<file path="config.mk">
export PLATFORM = ihp-sg13g2
export DESIGN_NAME = uart_rx_flat
export DESIGN_NICKNAME = d
export VERILOG_FILES = /design/src/rtl/uart_rx_if.sv /design/src/rtl/uart_rx.sv /design/src/flat_wrapper.sv
export SDC_FILE = /design/constraint.sdc
export NUM_CORES = 1
export LEC_CHECK = 0
export BUFFER_PORTS_ARGS = -buffer_cell sg13g2_buf_1
export CAP_MARGIN = 20
export CORE_ASPECT_RATIO = 0.7
export CORE_MARGIN = 20
export CORE_UTILIZATION = 48
export CTS_BUF_LIST = sg13g2_buf_16
export DETAILED_ROUTE_END_ITERATION = 16
export PLACE_DENSITY = 0.75
export SLEW_MARGIN = 10
export SYNTH_ARGS = -nofsm -noshare
export SYNTH_HDL_FRONTEND = slang
export SYNTH_SLANG_ARGS = --single-unit
</file>
<file path="constraint.sdc">
create_clock -name clk -period 1.15 [get_ports clk]
set_input_delay 0.23 -clock clk [delete_from_list [all_inputs] [get_ports clk]]
set_output_delay 0.23 -clock clk [all_outputs]
set_load 0.05 [all_outputs]
</file>
<file path="src/rtl/uart_rx_if.sv">
// Host-side holding-register handshake of the UART receiver.
// The receiver drives the master modport; host logic takes the slave modport.
interface uart_rx_if #(
  parameter int DATA_BITS = 8
);
  logic [DATA_BITS-1:0] rx_data;
  logic                 rx_valid;
  logic                 rx_ack;
  logic                 frame_err;
  logic                 parity_err;
  logic                 overrun;

  modport master (
    output rx_data,
    output rx_valid,
    output frame_err,
    output parity_err,
    output overrun,
    input  rx_ack
  );

  modport slave (
    input  rx_data,
    input  rx_valid,
    input  frame_err,
    input  parity_err,
    input  overrun,
    output rx_ack
  );
endinterface

</file>
<file path="src/rtl/uart_rx.sv">
// Oversampling UART receiver: recovers LSB-first frames with optional parity
// and presents each byte in a holding register with a valid/ack handshake.
module uart_rx #(
  parameter int DATA_BITS  = 8,
  parameter int OSR        = 16,
  parameter int PARITY_EN  = 0,
  parameter int PARITY_ODD = 0
) (
  input  logic       clk,
  input  logic       reset,
  input  logic       rx_en,
  input  logic       rx,
  uart_rx_if.master  host,
  output logic       busy
);

  localparam int CNT_W = $clog2(OSR);
  localparam int IDX_W = $clog2(DATA_BITS + 1);

  localparam logic [CNT_W-1:0] CNT_MID  = CNT_W'(OSR / 2 - 1);
  localparam logic [CNT_W-1:0] CNT_LAST = CNT_W'(OSR - 1);
  localparam logic [IDX_W-1:0] IDX_LAST = IDX_W'(DATA_BITS - 1);

  typedef enum logic [2:0] {
    S_IDLE,
    S_START,
    S_DATA,
    S_PARITY,
    S_STOP,
    S_BREAK
  } state_t;

  state_t               state_q, state_d;
  logic [CNT_W-1:0]     cnt_q, cnt_d;
  logic [IDX_W-1:0]     idx_q, idx_d;
  logic                 rx_p0, rx_p1;
  logic                 rx_s;
  logic [DATA_BITS-1:0] shreg;
  logic                 pend_perr;
  logic                 shift_en, par_smp, done, clr_pend;
  logic                 load_ok;
  logic [DATA_BITS-1:0] data_q;
  logic                 valid_q, ferr_q, perr_q, ovr_q;

  // Parity check over data plus received parity bit.
  function automatic logic parity_bad(input logic [DATA_BITS-1:0] d, input logic p);
    return ((^d) ^ p) != (PARITY_ODD != 0);
  endfunction

  // Stage p0/p1: two-flop synchronizer; the line idles high.
  always_ff @(posedge clk or posedge reset) begin
    if (reset) begin
      rx_p0 <= 1'b1;
      rx_p1 <= 1'b1;
    end else begin
      rx_p0 <= rx;
      rx_p1 <= rx_p0;
    end
  end

  assign rx_s = rx_p1;

  always_ff @(posedge clk or posedge reset) begin
    if (reset) begin
      state_q <= S_IDLE;
      cnt_q   <= '0;
      idx_q   <= '0;
    end else begin
      state_q <= state_d;
      cnt_q   <= cnt_d;
      idx_q   <= idx_d;
    end
  end

  always_comb begin
    state_d  = state_q;
    cnt_d    = cnt_q;
    idx_d    = idx_q;
    shift_en = 1'b0;
    par_smp  = 1'b0;
    done     = 1'b0;
    clr_pend = 1'b0;
    if (rx_en) begin
      unique case (state_q)
        S_IDLE: begin
          if (!rx_s) begin
            state_d  = S_START;
            cnt_d    = '0;
            clr_pend = 1'b1;
          end
        end
        S_START: begin
          // A start bit that is high again at its midpoint was a glitch.
          if (cnt_q == CNT_MID) begin
            cnt_d   = '0;
            idx_d   = '0;
            state_d = rx_s ? S_IDLE : S_DATA;
          end else begin
            cnt_d = cnt_q + 1'b1;
          end
        end
        S_DATA: begin
          if (cnt_q == CNT_LAST) begin
            cnt_d    = '0;
            idx_d    = idx_q + 1'b1;
            shift_en = 1'b1;
            if (idx_q == IDX_LAST)
              state_d = (PARITY_EN != 0) ? S_PARITY : S_STOP;
          end else begin
            cnt_d = cnt_q + 1'b1;
          end
        end
        S_PARITY: begin
          if (cnt_q == CNT_LAST) begin
            cnt_d   = '0;
            par_smp = 1'b1;
            state_d = S_STOP;
          end else begin
            cnt_d = cnt_q + 1'b1;
          end
        end
        S_STOP: begin
          // A low stop bit parks in BREAK so a held-low line yields one frame.
          if (cnt_q == CNT_LAST) begin
            cnt_d   = '0;
            done    = 1'b1;
            state_d = rx_s ? S_IDLE : S_BREAK;
          end else begin
            cnt_d = cnt_q + 1'b1;
          end
        end
        S_BREAK: begin
          if (rx_s)
            state_d = S_IDLE;
        end
        default: state_d = S_IDLE;
      endcase
    end
  end

  // An ack in the completion cycle frees the holding register for the new frame.
  assign load_ok = !valid_q || host.rx_ack;

  always_ff @(posedge clk or posedge reset) begin
    if (reset) begin
      shreg     <= '0;
      pend_perr <= 1'b0;
      data_q    <= '0;
      valid_q   <= 1'b0;
      ferr_q    <= 1'b0;
      perr_q    <= 1'b0;
      ovr_q     <= 1'b0;
    end else begin
      ovr_q <= 1'b0;
      if (shift_en)
        shreg <= {rx_s, shreg[DATA_BITS-1:1]};
      if (clr_pend)
        pend_perr <= 1'b0;
      else if (par_smp)
        pend_perr <= parity_bad(shreg, rx_s);
      if (done && load_ok) begin
        data_q  <= shreg;
        ferr_q  <= !rx_s;
        perr_q  <= pend_perr;
        valid_q <= 1'b1;
      end else begin
        if (done)
          ovr_q <= 1'b1;
        if (host.rx_ack && valid_q)
          valid_q <= 1'b0;
      end
    end
  end

  assign host.rx_data    = data_q;
  assign host.rx_valid   = valid_q;
  assign host.frame_err  = ferr_q;
  assign host.parity_err = perr_q;
  assign host.overrun    = ovr_q;
  assign busy            = (state_q != S_IDLE);

endmodule

</file>
<file path="src/flat_wrapper.sv">
// flat-port wrapper written by rule: the top's interface ports become plain ports
module uart_rx_flat 
#(
  parameter int DATA_BITS  = 8,
  parameter int OSR        = 16,
  parameter int PARITY_EN  = 0,
  parameter int PARITY_ODD = 0
)
  (clk, reset, rx_en, rx, busy, host_rx_data, host_rx_valid, host_frame_err, host_parity_err, host_overrun, host_rx_ack);
  uart_rx_if #(.DATA_BITS(DATA_BITS)) host_i ();
  input  logic clk;
  input  logic reset;
  input  logic rx_en;
  input  logic rx;
  output logic busy;
  output wire logic [$bits(host_i.rx_data)-1:0] host_rx_data;
  output wire logic [$bits(host_i.rx_valid)-1:0] host_rx_valid;
  output wire logic [$bits(host_i.frame_err)-1:0] host_frame_err;
  output wire logic [$bits(host_i.parity_err)-1:0] host_parity_err;
  output wire logic [$bits(host_i.overrun)-1:0] host_overrun;
  input wire logic [$bits(host_i.rx_ack)-1:0] host_rx_ack;
  assign host_rx_data = host_i.rx_data;
  assign host_rx_valid = host_i.rx_valid;
  assign host_frame_err = host_i.frame_err;
  assign host_parity_err = host_i.parity_err;
  assign host_overrun = host_i.overrun;
  assign host_i.rx_ack = host_rx_ack;
  uart_rx #(.DATA_BITS(DATA_BITS), .OSR(OSR), .PARITY_EN(PARITY_EN), .PARITY_ODD(PARITY_ODD)) u_core (.clk(clk), .reset(reset), .rx_en(rx_en), .rx(rx), .host(host_i), .busy(busy));
endmodule
</file>
==> results of run 1 <==
-- per-layer routing --
metal,up-vias,part of all wire,GRT usage
Metal1,773,-,-
Metal2,653,0.55,0.151
Metal3,29,0.43,0.0856
Metal4,0,0.021,0
Metal5,-,0,0
-- layout by cell type, fill, tap and decap left out, types with 3 or more instances in the layout --
cell,synthesis,routed
nor2_1,12,12
a221oi_1,5,5
mux2_1,19,19
buf_16,0,9
buf_1,6,45
and2_1,4,3
dfrbpq_1,34,32
o21ai_1,19,19
buf_2,2,11
nand2_1,9,8
a21oi_1,7,6
nand2b_1,5,5
nand3_1,7,7
xnor2_1,6,6
a22oi_1,4,4
inv_1,9,15
nor2b_1,8,8
nor3_1,3,3
-- cell families (layout without fill, tap and decap cells) --
kind of cell / after synthesis / count (layout) / share of synthesized area
AO/OA/AOI/OAI: 36 / 36 / 0.113
XOR/XNOR: 8 / 8 / 0.0358
buffers and inverters: 20 / 81 / 0.0532
flip-flops: 34 / 34 / 0.514
multiplexers: 19 / 19 / 0.106
AND/OR/NAND/NOR: 63 / 63 / 0.178
-- sequential cells by signal, summed over array words and instances, names as in the netlist --
name	cells
u_core.rx_p1	1
u_core.idx_q	4
u_core.cnt_q	4
u_core.shreg	8
u_core.host.rx_valid	1
u_core.rx_p0	1
u_core.host.rx_data	8
u_core.pend_perr	1
u_core.host.parity_err	1
u_core.host.frame_err	1
u_core.state_q	3
u_core.host.overrun	1
-- layout make-up --
cell class	count	area, µm²	share of cell area
repair buffers	57	450	0.112
inverters	9	49.0	0.0122
clock inverters	6	32.7	0.00812
multi-input cells	126	1410	0.351
clock buffers	9	408	0.101
flip-flops and latches	34	1670	0.415
-- critical path: stages, from the launching register on --
cell	delay, ps
dfrbpq_2	190
nand4_1	190
nor2_2	110
nand3_1	140
nor2b_2	120
buf_8	120
mux2_1	160
-- metrics by stage --
stage                      util  setup TNS, ps  area (µm²)  std cells  setup WS [ps]
after floorplan               -              0        3240        180           22.3
after global placement    0.559              0        3520        222           62.7
after detailed placement  0.559          -13.4        3520        222          -13.4
after CTS                 0.630              0        3970        237           2.29
after global routing      0.639           -354        4020        241          -40.8
final                     0.639              0        4020        241           11.8
-- power breakdown --
| group | internal (mW) | switching [mW] |
|---|---|---|
| Clock | 1.15 | 0.417 |
| Sequential | 1.96 | 0.143 |
| Combinational | 0.519 | 0.708 |
-- final timing paths --
path	from	end	slack [ps]	cells past startpoint
worst max-delay path	u_core.cnt_q[3]	u_core.host.frame_err	10	6
worst min register to register	u_core.rx_p0	u_core.rx_p1	190	0
worst min-delay path	rx	u_core.rx_p0	180	2
max in group asynchronous	reset	u_core.shreg[3]	460	3
worst max register to register	u_core.cnt_q[3]	u_core.host.frame_err	10	6
min in group asynchronous	reset	u_core.host.overrun	500	3
-- timing repair --
action / CTS / global route
setup endpoints to repair: 3 / 25
endpoints found under the hold margin: 0 / 0
pin swaps: 1 / 8
resized for setup: 1 / 15
setup buffers: 0 / 4
==> reports/qor.yml, run 1 <==
flow_run:
  maxCapViolCount: 0
final_layout:
  diodes: 0
  drive_gt1_frac: 0.124
  syn_to_final_growth_pct: 24.1
  final_nets: 242
  nFillCells: 314
detailed_routing:
  drc_errors: 0
  ant_nets: 0
  wirelength_mm: 5.96
  wl_per_cell_um: 24.7
  wl_metal2_mm: 3.28
  routed-wl-metal4_um: 126
  route.metal3.wl_mm: 2.55
  vias_per_cell: 6.04
  drt_iter0_drc: 63
  vias: 1455
  first_pass_iters: 4
clock_network:
  clk_latency_ps: 160
  clockRootBuffer: "buf_16"
  cts_buffer_depth: 2
  tritoncts: "built"
  clk_pin_slew_ps: 20
  htreeDepth: 3
  cts_sinks: 34
  cts_buffers: 9
  cts_hold_buffers: 0
synthesis:
  ys_top_cells_by_count: "34 x dfrbpq_1, 19 x mux2_1, 19 x o21ai_1"
  syn-mean-instance-area_um2: 18.0
  ys_warn_count: 1
  syn_inst: 180
  yosysTopAreaCellShare: 0.514
  netlist_top_cells_area: "dfrbpq_1 51%, mux2_1 11%, o21ai_1 5.3%"
  synth_ff_type: "dfrbpq_1"
  netlist_area_um2: 3240
  yosysMostFrequentCell: "dfrbpq_1"
  synth_nets: 185
  synth_seq_cells: 34
  ys_types: 29
  ys_seq_area_frac: 0.514
  synth_top_area_cell: "dfrbpq_1"
sta:
  tightest_slew_ps: 229
  post-route-min-period_ps: 1140
  max_freq_mhz: 879
  rsz0062_at_grt: "true"
  drv_fanout: 0
  slew-limit-headroom: 0.909
  hold_violations: 0
  worst_hold_slack_ps: 180
  setup_viol: 0
  post-route-period-util: 0.990
  skew_ps: 2.39
  slew_viol_final: 0
power_and_ir_drop:
  power_leakage_nw: 172
  vdd_drop_max_mv: 5.90
  finalPower_mw: 4.90
  power_density_nw_per_um2: 1220
worst_setup_path:
  crit_fanout: 8
  critPathKind: "reg -> reg"
  arrival_ps: 1180
  cp-end-kind: "register"
  cp.required_ps: 1190
  start_kind: "register"
global_routing:
  grt_pass1_wl_mm: 9.66
  grt_max_degree: 9
  antenna_found_initial: 0
  grt.overflow.total: 0
  grtUsageTotal: 0.0570
  grt_pass1_vias: 1511
floorplanning:
  initial_core_util: 0.515
  dieArea_um2: 15000
  core_um2: 6290
  taps: 0
  rows: 17
  dieWidth_um: 138
  die_h_um: 109
  ios: 18
placement:
  port_buffers: 17
  post-dp-hpwl_mm: 4.48
  place.gp.congestion: 0.472
min_path:
  hp-class: "in -> reg"
outcome:
  status: "finished, final reports clean"
(Power assumes the default switching activity.)
==> run 2: changes to the inputs <==
--- a/config.mk
+++ b/config.mk
@@ -12,7 +12,7 @@
 export CORE_UTILIZATION = 48
 export CTS_BUF_LIST = sg13g2_buf_16
 export DETAILED_ROUTE_END_ITERATION = 16
-export PLACE_DENSITY = 0.75
+export PLACE_DENSITY = 0.72
 export SLEW_MARGIN = 10
 export SYNTH_ARGS = -nofsm -noshare
 export SYNTH_HDL_FRONTEND = slang
==> constraint.sdc (replaced) <==
create_clock -name clk -period 1.5 [get_ports clk]
set_input_delay 0.3 -clock clk [delete_from_list [all_inputs] [get_ports clk]]
set_output_delay 0.3 -clock clk [all_outputs]
set_load 0.05 [all_outputs]
==> run 2 against run 1 <==
  * Maximum frequency decreased by 14%
  * Power decreased by 25%
  * Global-route usage decreased by 0.13 points
  * Critical path depth unchanged
  * Sequential cell count unchanged
  * Non-clock buffer count decreased by 17
  * Worst setup slack improved by 170 ps
  * Utilization decreased by 2.7 points
  * Sequential power decreased by 22%
  * Die area unchanged
  * Count of clock-buffer cells in the layout unchanged
  * Critical path type unchanged
  * Critical endpoint unchanged
==> reports/qor.yml, run 2 (synthesis gave the netlist of run 1 again) <==
global_routing:
  grt_util_metal2: 0.133  # was 0.151
  grt_util_metal4: 0.00122  # was 0
  grt_max_degree: 9  # unchanged
  antenna_found_initial: 0  # unchanged
  grt_pass1_wl_mm: 9.58  # was 9.66 mm
  metal3_usage: 0.0940  # was 0.0856
  top_usage_layer: "Metal2"  # unchanged
  grt.overflow.total: 0  # unchanged
  grt_pass1_vias: 1526  # was 1511
  grtUsageTotal: 0.0558  # was 0.0570
detailed_routing:
  wirelength_mm: 5.61  # was 5.96 mm
  first_pass_iters: 4  # unchanged
  drt_iter0_drc: 76  # was 63
  ant_nets: 0  # unchanged
  vias: 1389  # was 1455
  vias_per_cell: 6.20  # was 6.04
  drc_errors: 0  # unchanged
  wl_per_cell_um: 25.0  # was 24.7 µm
clock_network:
  cts_sinks: 34  # unchanged
  clk_latency_ps: 160  # about the same
  cts_setup_buffers: 0  # unchanged
  tritoncts: "built"  # unchanged
  cts_buffer_depth: 2  # unchanged
  htreeDepth: 3  # unchanged
  post_cts_resized: 0  # was 1
  clockRootBuffer: "buf_16"  # unchanged
  cts_hold_buffers: 0  # unchanged
  cts_buffers: 9  # unchanged
  clk_pin_slew_ps: 20  # about the same
final_layout:
  syn_to_final_growth_pct: 18.9  # was 24.1%
  final_nets: 225  # was 242
  fin_util: 0.612  # was 0.639
  final_common_cell: "buf_1"  # unchanged
  postLayoutCellArea_um2: 3850  # was 4020 µm²
  diodes: 0  # unchanged
  drive_gt1_frac: 0.0625  # was 0.124
  final_cell_mix: "38 x buf_1, 34 x dfrbpq_1, 19 x mux2_1, 19 x o21ai_1, 15 x inv_1"  # was 45 x buf_1, 32 x dfrbpq_1, 19 x mux2_1, 19 x o21ai_1, 15 x inv_1
power_and_ir_drop:
  p_int_mw: 2.73  # was 3.63 mW
  p_comb_frac: 0.228  # was 0.250
  finalPower_mw: 3.67  # was 4.90 mW
  swShare: 0.258  # was 0.259
  power_leakage_nw: 177  # was 172 nW
  power.share.clock: 0.329  # was 0.320
  power_density_nw_per_um2: 954  # was 1220 nW/µm²
  seq_power_share: 0.443  # was 0.430
  vdd_drop_max_mv: 7.32  # was 5.90 mV
  p_sw_mw: 0.947  # was 1.27 mW
worst_setup_path:
  start_kind: "register"  # unchanged
  cp-end-kind: "register"  # unchanged
  crit_fanout: 8  # unchanged
  crit_chain: "nand4_1, nor2_2, nand3_1, nor2b_2, buf_2, mux2_1"  # was nand4_1, nor2_2, nand3_1, nor2b_2, buf_8, mux2_1
  cp.required_ps: 1540  # was 1190 ps
  critPathKind: "reg -> reg"  # unchanged
  r2r_end: "u_core.host.frame_err"  # unchanged
  crit_slowest_cell: "dfrbpq_1"  # was dfrbpq_2
  path_buf_inv: 1  # unchanged
  path_delay_family: "simple AND/OR/NAND/NOR gates"  # unchanged
  cpPeakStageDelay_ps: 240  # was 190 ps
  arrival_ps: 1360  # was 1180 ps
  reg2regPathDepth: 6  # unchanged
  reg2reg_slack_ps: 180  # was 10 ps
  r2r-start: "u_core.cnt_q[0]"  # was u_core.cnt_q[3]
placement:
  place.gp.congestion: 0.481  # was 0.472
  port_buffers: 17  # unchanged
  placed_area_um2: 3410  # was 3520 µm²
  post-dp-hpwl_mm: 4.25  # was 4.48 mm
floorplanning:
  core_um2: 6290  # unchanged
  dieWidth_um: 138  # unchanged
  taps: 0  # unchanged
  die_h_um: 109  # unchanged
  ios: 18  # unchanged
  dieArea_um2: 15000  # unchanged
  initial_core_util: 0.515  # unchanged
  rows: 17  # unchanged
sta:
  slew_viol_final: 0  # unchanged
  drv_fanout: 0  # unchanged
  slew-limit-headroom: 0.898  # was 0.909
  post-route-min-period_ps: 1320  # was 1140 ps
  fin_setup_tns_ps: 0  # unchanged
  rsz0062_at_grt: "false"  # was true
  worst_hold_slack_ps: 190  # was 180 ps
  tightest_slew_ps: 257  # was 229 ps
  post-route-period-util: 0.882  # was 0.990
  skew_ps: 6.02  # was 2.39 ps
  setup_viol: 0  # unchanged
  hold_violations: 0  # unchanged
  max_freq_mhz: 756  # was 879 MHz
min_path:
  min_to: "u_core.rx_p1"  # was u_core.rx_p0
  hp-class: "reg -> reg"  # was in -> reg
  worstHoldStart: "u_core.rx_p0"  # was rx
  hold_path_depth: 0  # was 2
flow_run:
  maxCapViolCount: 0  # unchanged
outcome:
  status: "finished, final reports clean"  # unchanged
[run 2: cell count changes in the layout (fill, tap and decap cells not counted), moves of 2 or more]
cell,delta
dfrbpq_1,+2
dfrbpq_2,-2
buf_1,-7
buf_2,-9
[run 2: layer usage]
layer,share of wire,wire length (µm)
Metal3,0.45,2550
Metal4,0.023,128
Metal2,0.52,2930
Metal5,0,0
[run 2: worst reg2reg max path: stages (launching register included)]
cell and delay, ps:
dfrbpq_1 240, nand4_1 190, nor2_2 120, nand3_1 190, nor2b_2 110, buf_2 170
mux2_1 190
[run 2: power groups by stage]
| stage | combinational, mW | clock (mW) | sequential [mW] |
|---|---|---|---|
| finish | 0.836 | 1.21 | 1.63 |
| CTS | 0.828 | 1.22 | 1.63 |
| global route | 0.935 | 1.25 | 1.65 |
| detailed placement | 0.818 | 0 | 1.64 |
| global placement | 0.775 | 0 | 1.62 |
| floorplan | 0.648 | 0 | 1.61 |
[run 2: how the worst max path moves through the flow]
stage,startpoint,end,cells past startpoint
4_1_cts,u_core.state_q[1],u_core.host.frame_err,5
3_3_place_gp,u_core.state_q[1],u_core.shreg[3],5
2_1_floorplan,u_core.cnt_q[0],u_core.host.frame_err,6
3_5_place_dp,u_core.state_q[1],u_core.host.rx_data[1],5
5_1_grt,u_core.cnt_q[3],u_core.host.frame_err,6
6_report,u_core.cnt_q[0],u_core.host.frame_err,6
[run 2: final cells by class]
class                           instances  area [µm²]
Sequential cell                        34        1670
Timing Repair Buffer                   40         294
Inverter                                9        49.0
Fill cell                             320        2440
Clock buffer                            9         408
Multi-Input combinational cell        126        1400
Clock inverter                          6        32.7
[run 2: per-stage QoR]
stage          worst slack [ps]  cells
3_5_place_dp                198    209
6_report                    178    224
5_1_grt                    57.3    224
2_1_floorplan               372    180
3_3_place_gp                235    209
4_1_cts                     167    224
==> run 3: changes to the inputs <==
--- a/config.mk
+++ b/config.mk
@@ -13,6 +13,7 @@
 export CTS_BUF_LIST = sg13g2_buf_16
 export DETAILED_ROUTE_END_ITERATION = 16
 export PLACE_DENSITY = 0.72
+export RECOVER_POWER = 100
 export SLEW_MARGIN = 10
 export SYNTH_ARGS = -nofsm -noshare
 export SYNTH_HDL_FRONTEND = slang
==> run 3 against run 2 <==
  * Worst setup slack got worse by 49 ps
  * Largest power group unchanged
  * Sequential power about the same
  * Highest routed layer unchanged
  * Maximum frequency decreased by 3.6%
  * Count of clock-buffer cells in the layout unchanged
  * Register-to-register slack got worse by 50 ps
  * Clock skew about the same
  * First-iteration DRC count increased by 22%
  * Die area unchanged
  * Final cell count unchanged
==> reports/qor.yml, run 3 (synthesis gave the netlist of run 1 again) <==
outcome:
  status: "finished, final reports clean"  # unchanged
detailed_routing:
  wl_metal2_mm: 2.93  # about the same
  routed-wl-metal4_um: 128  # unchanged
  drc_errors: 0  # unchanged
  ant_nets: 0  # unchanged
  wl_per_cell_um: 25.0  # about the same
  vias_per_cell: 6.21  # was 6.20
  drt_iter0_drc: 93  # was 76
  route.metal3.wl_mm: 2.54  # was 2.55 mm
  wirelength_mm: 5.60  # was 5.61 mm
  first_pass_iters: 4  # unchanged
  vias: 1390  # was 1389
floorplanning:
  dieWidth_um: 138  # unchanged
  ios: 18  # unchanged
  core_um2: 6290  # unchanged
  rows: 17  # unchanged
  dieArea_um2: 15000  # unchanged
  initial_core_util: 0.515  # unchanged
  taps: 0  # unchanged
  die_h_um: 109  # unchanged
sta:
  hold_violations: 0  # unchanged
  post-route-period-util: 0.914  # was 0.882
  rsz0062_at_grt: "false"  # unchanged
  skew_ps: 6.00  # was 6.02 ps
  drv_fanout: 0  # unchanged
  worst_hold_slack_ps: 190  # unchanged
  post-route-min-period_ps: 1370  # was 1320 ps
  fin_setup_tns_ps: 0  # unchanged
  setup_slack_ps: 128  # was 178 ps
  setup_viol: 0  # unchanged
  slew_viol_final: 0  # unchanged
  tightest_slew_ps: 266  # was 257 ps
  slew-limit-headroom: 0.894  # was 0.898
  max_freq_mhz: 729  # was 756 MHz
min_path:
  worstHoldStart: "u_core.rx_p0"  # unchanged
  hp-class: "reg -> reg"  # unchanged
worst_setup_path:
  path_delay_family: "simple AND/OR/NAND/NOR gates"  # unchanged
  crit_slowest_cell: "dfrbpq_1"  # unchanged
  cp-end-kind: "register"  # unchanged
  start_kind: "register"  # unchanged
  crit_chain: "nor2b_1, nand2b_1, nor2b_1, buf_1, mux2_1"  # was nand4_1, nor2_2, nand3_1, nor2b_2, buf_2, mux2_1
  arrival_ps: 1410  # was 1360 ps
  critPathKind: "reg -> reg"  # unchanged
  cp-startpoint: "u_core.state_q[1]"  # was u_core.cnt_q[0]
  cp.required_ps: 1540  # about the same
  path_buf_inv: 1  # unchanged
  crit_fanout: 8  # unchanged
  crit_top_cell: "nor2b_1"
  cpPeakStageDelay_ps: 260  # was 240 ps
  r2r-start: "u_core.state_q[1]"  # was u_core.cnt_q[0]
clock_network:
  cts_buffers: 9  # unchanged
  cts_sinks: 34  # unchanged
  htreeDepth: 3  # unchanged
  post_cts_resized: 0  # unchanged
  cts_buffer_depth: 2  # unchanged
  clockRootBuffer: "buf_16"  # unchanged
  cts_setup_buffers: 0  # unchanged
  cts_hold_buffers: 0  # unchanged
  clk_pin_slew_ps: 20  # about the same
  clk_latency_ps: 160  # about the same
  tritoncts: "built"  # unchanged
placement:
  dp.cells: 209  # unchanged
  place.gp.congestion: 0.481  # unchanged
  dpl_worst_slack_ps: 198  # unchanged
  port_buffers: 17  # unchanged
  post-dp-hpwl_mm: 4.25  # unchanged
final_layout:
  drive_gt1_frac: 0.0536  # was 0.0625
  final_nets: 225  # unchanged
  nFillCells: 322  # was 320
  final_cell_mix: "39 x buf_1, 34 x dfrbpq_1, 19 x mux2_1, 19 x o21ai_1, 15 x inv_1"  # was 38 x buf_1, 34 x dfrbpq_1, 19 x mux2_1, 19 x o21ai_1, 15 x inv_1
  final_common_cell: "buf_1"  # unchanged
  diodes: 0  # unchanged
  syn_to_final_growth_pct: 18.7  # was 18.9%
  final_cells: 224  # unchanged
global_routing:
  grtUsageTotal: 0.0558  # unchanged
  grt_pass1_vias: 1526  # unchanged
  grt.overflow.total: 0  # unchanged
  grt_pass1_wl_mm: 9.58  # unchanged
  grt_max_degree: 9  # unchanged
  antenna_found_initial: 0  # unchanged
power_and_ir_drop:
  vdd_drop_max_mv: 7.33  # was 7.32 mV
  power_leakage_nw: 177  # about the same
  power_density_nw_per_um2: 954  # about the same
flow_run:
  maxCapViolCount: 0  # unchanged
-- run 3: stage by stage --
stage	total power [mW]	util	cell area (µm²)
after floorplan	2.26	-	3240
after global placement	2.40	0.542	3410
after detailed placement	2.45	0.542	3410
after CTS	3.67	0.612	3850
after global routing	3.83	0.611	3850
final	3.67	0.611	3850
-- run 3: per-layer routing --
layer	vias up	global-route usage	share of wire
Metal4	0	0.00122	0.023
Metal5	-	0	0
Metal3	28	0.0940	0.45
Metal2	625	0.133	0.52
Metal1	737	-	-
-- run 3: where the power goes --
group / switching [mW] / internal [mW]
Clock: 0.327 / 0.881
Sequential: 0.128 / 1.50
Combinational: 0.491 / 0.341
Total: 0.946 / 2.72
-- run 3: area by class of cell --
| class | count | area, µm² | share of cell area |
|---|---|---|---|
| multi-input cells | 126 | 1400 | 0.364 |
| inverters | 9 | 49.0 | 0.0127 |
| flip-flops and latches | 34 | 1670 | 0.433 |
| clock buffers | 9 | 408 | 0.106 |
| repair buffers | 40 | 292 | 0.0759 |
| clock inverters | 6 | 32.7 | 0.00849 |
-- run 3: final timing paths --
path | end | slack (ps) | depth (start not counted)
worst max-delay path | u_core.shreg[1] | 130 | 5
worst min-delay path | u_core.rx_p1 | 190 | 0
worst max register to register | u_core.shreg[1] | 130 | 5
worst min register to register | u_core.rx_p1 | 190 | 0
max in group asynchronous | u_core.host.overrun | 750 | 3
min in group asynchronous | u_core.host.frame_err | 470 | 2
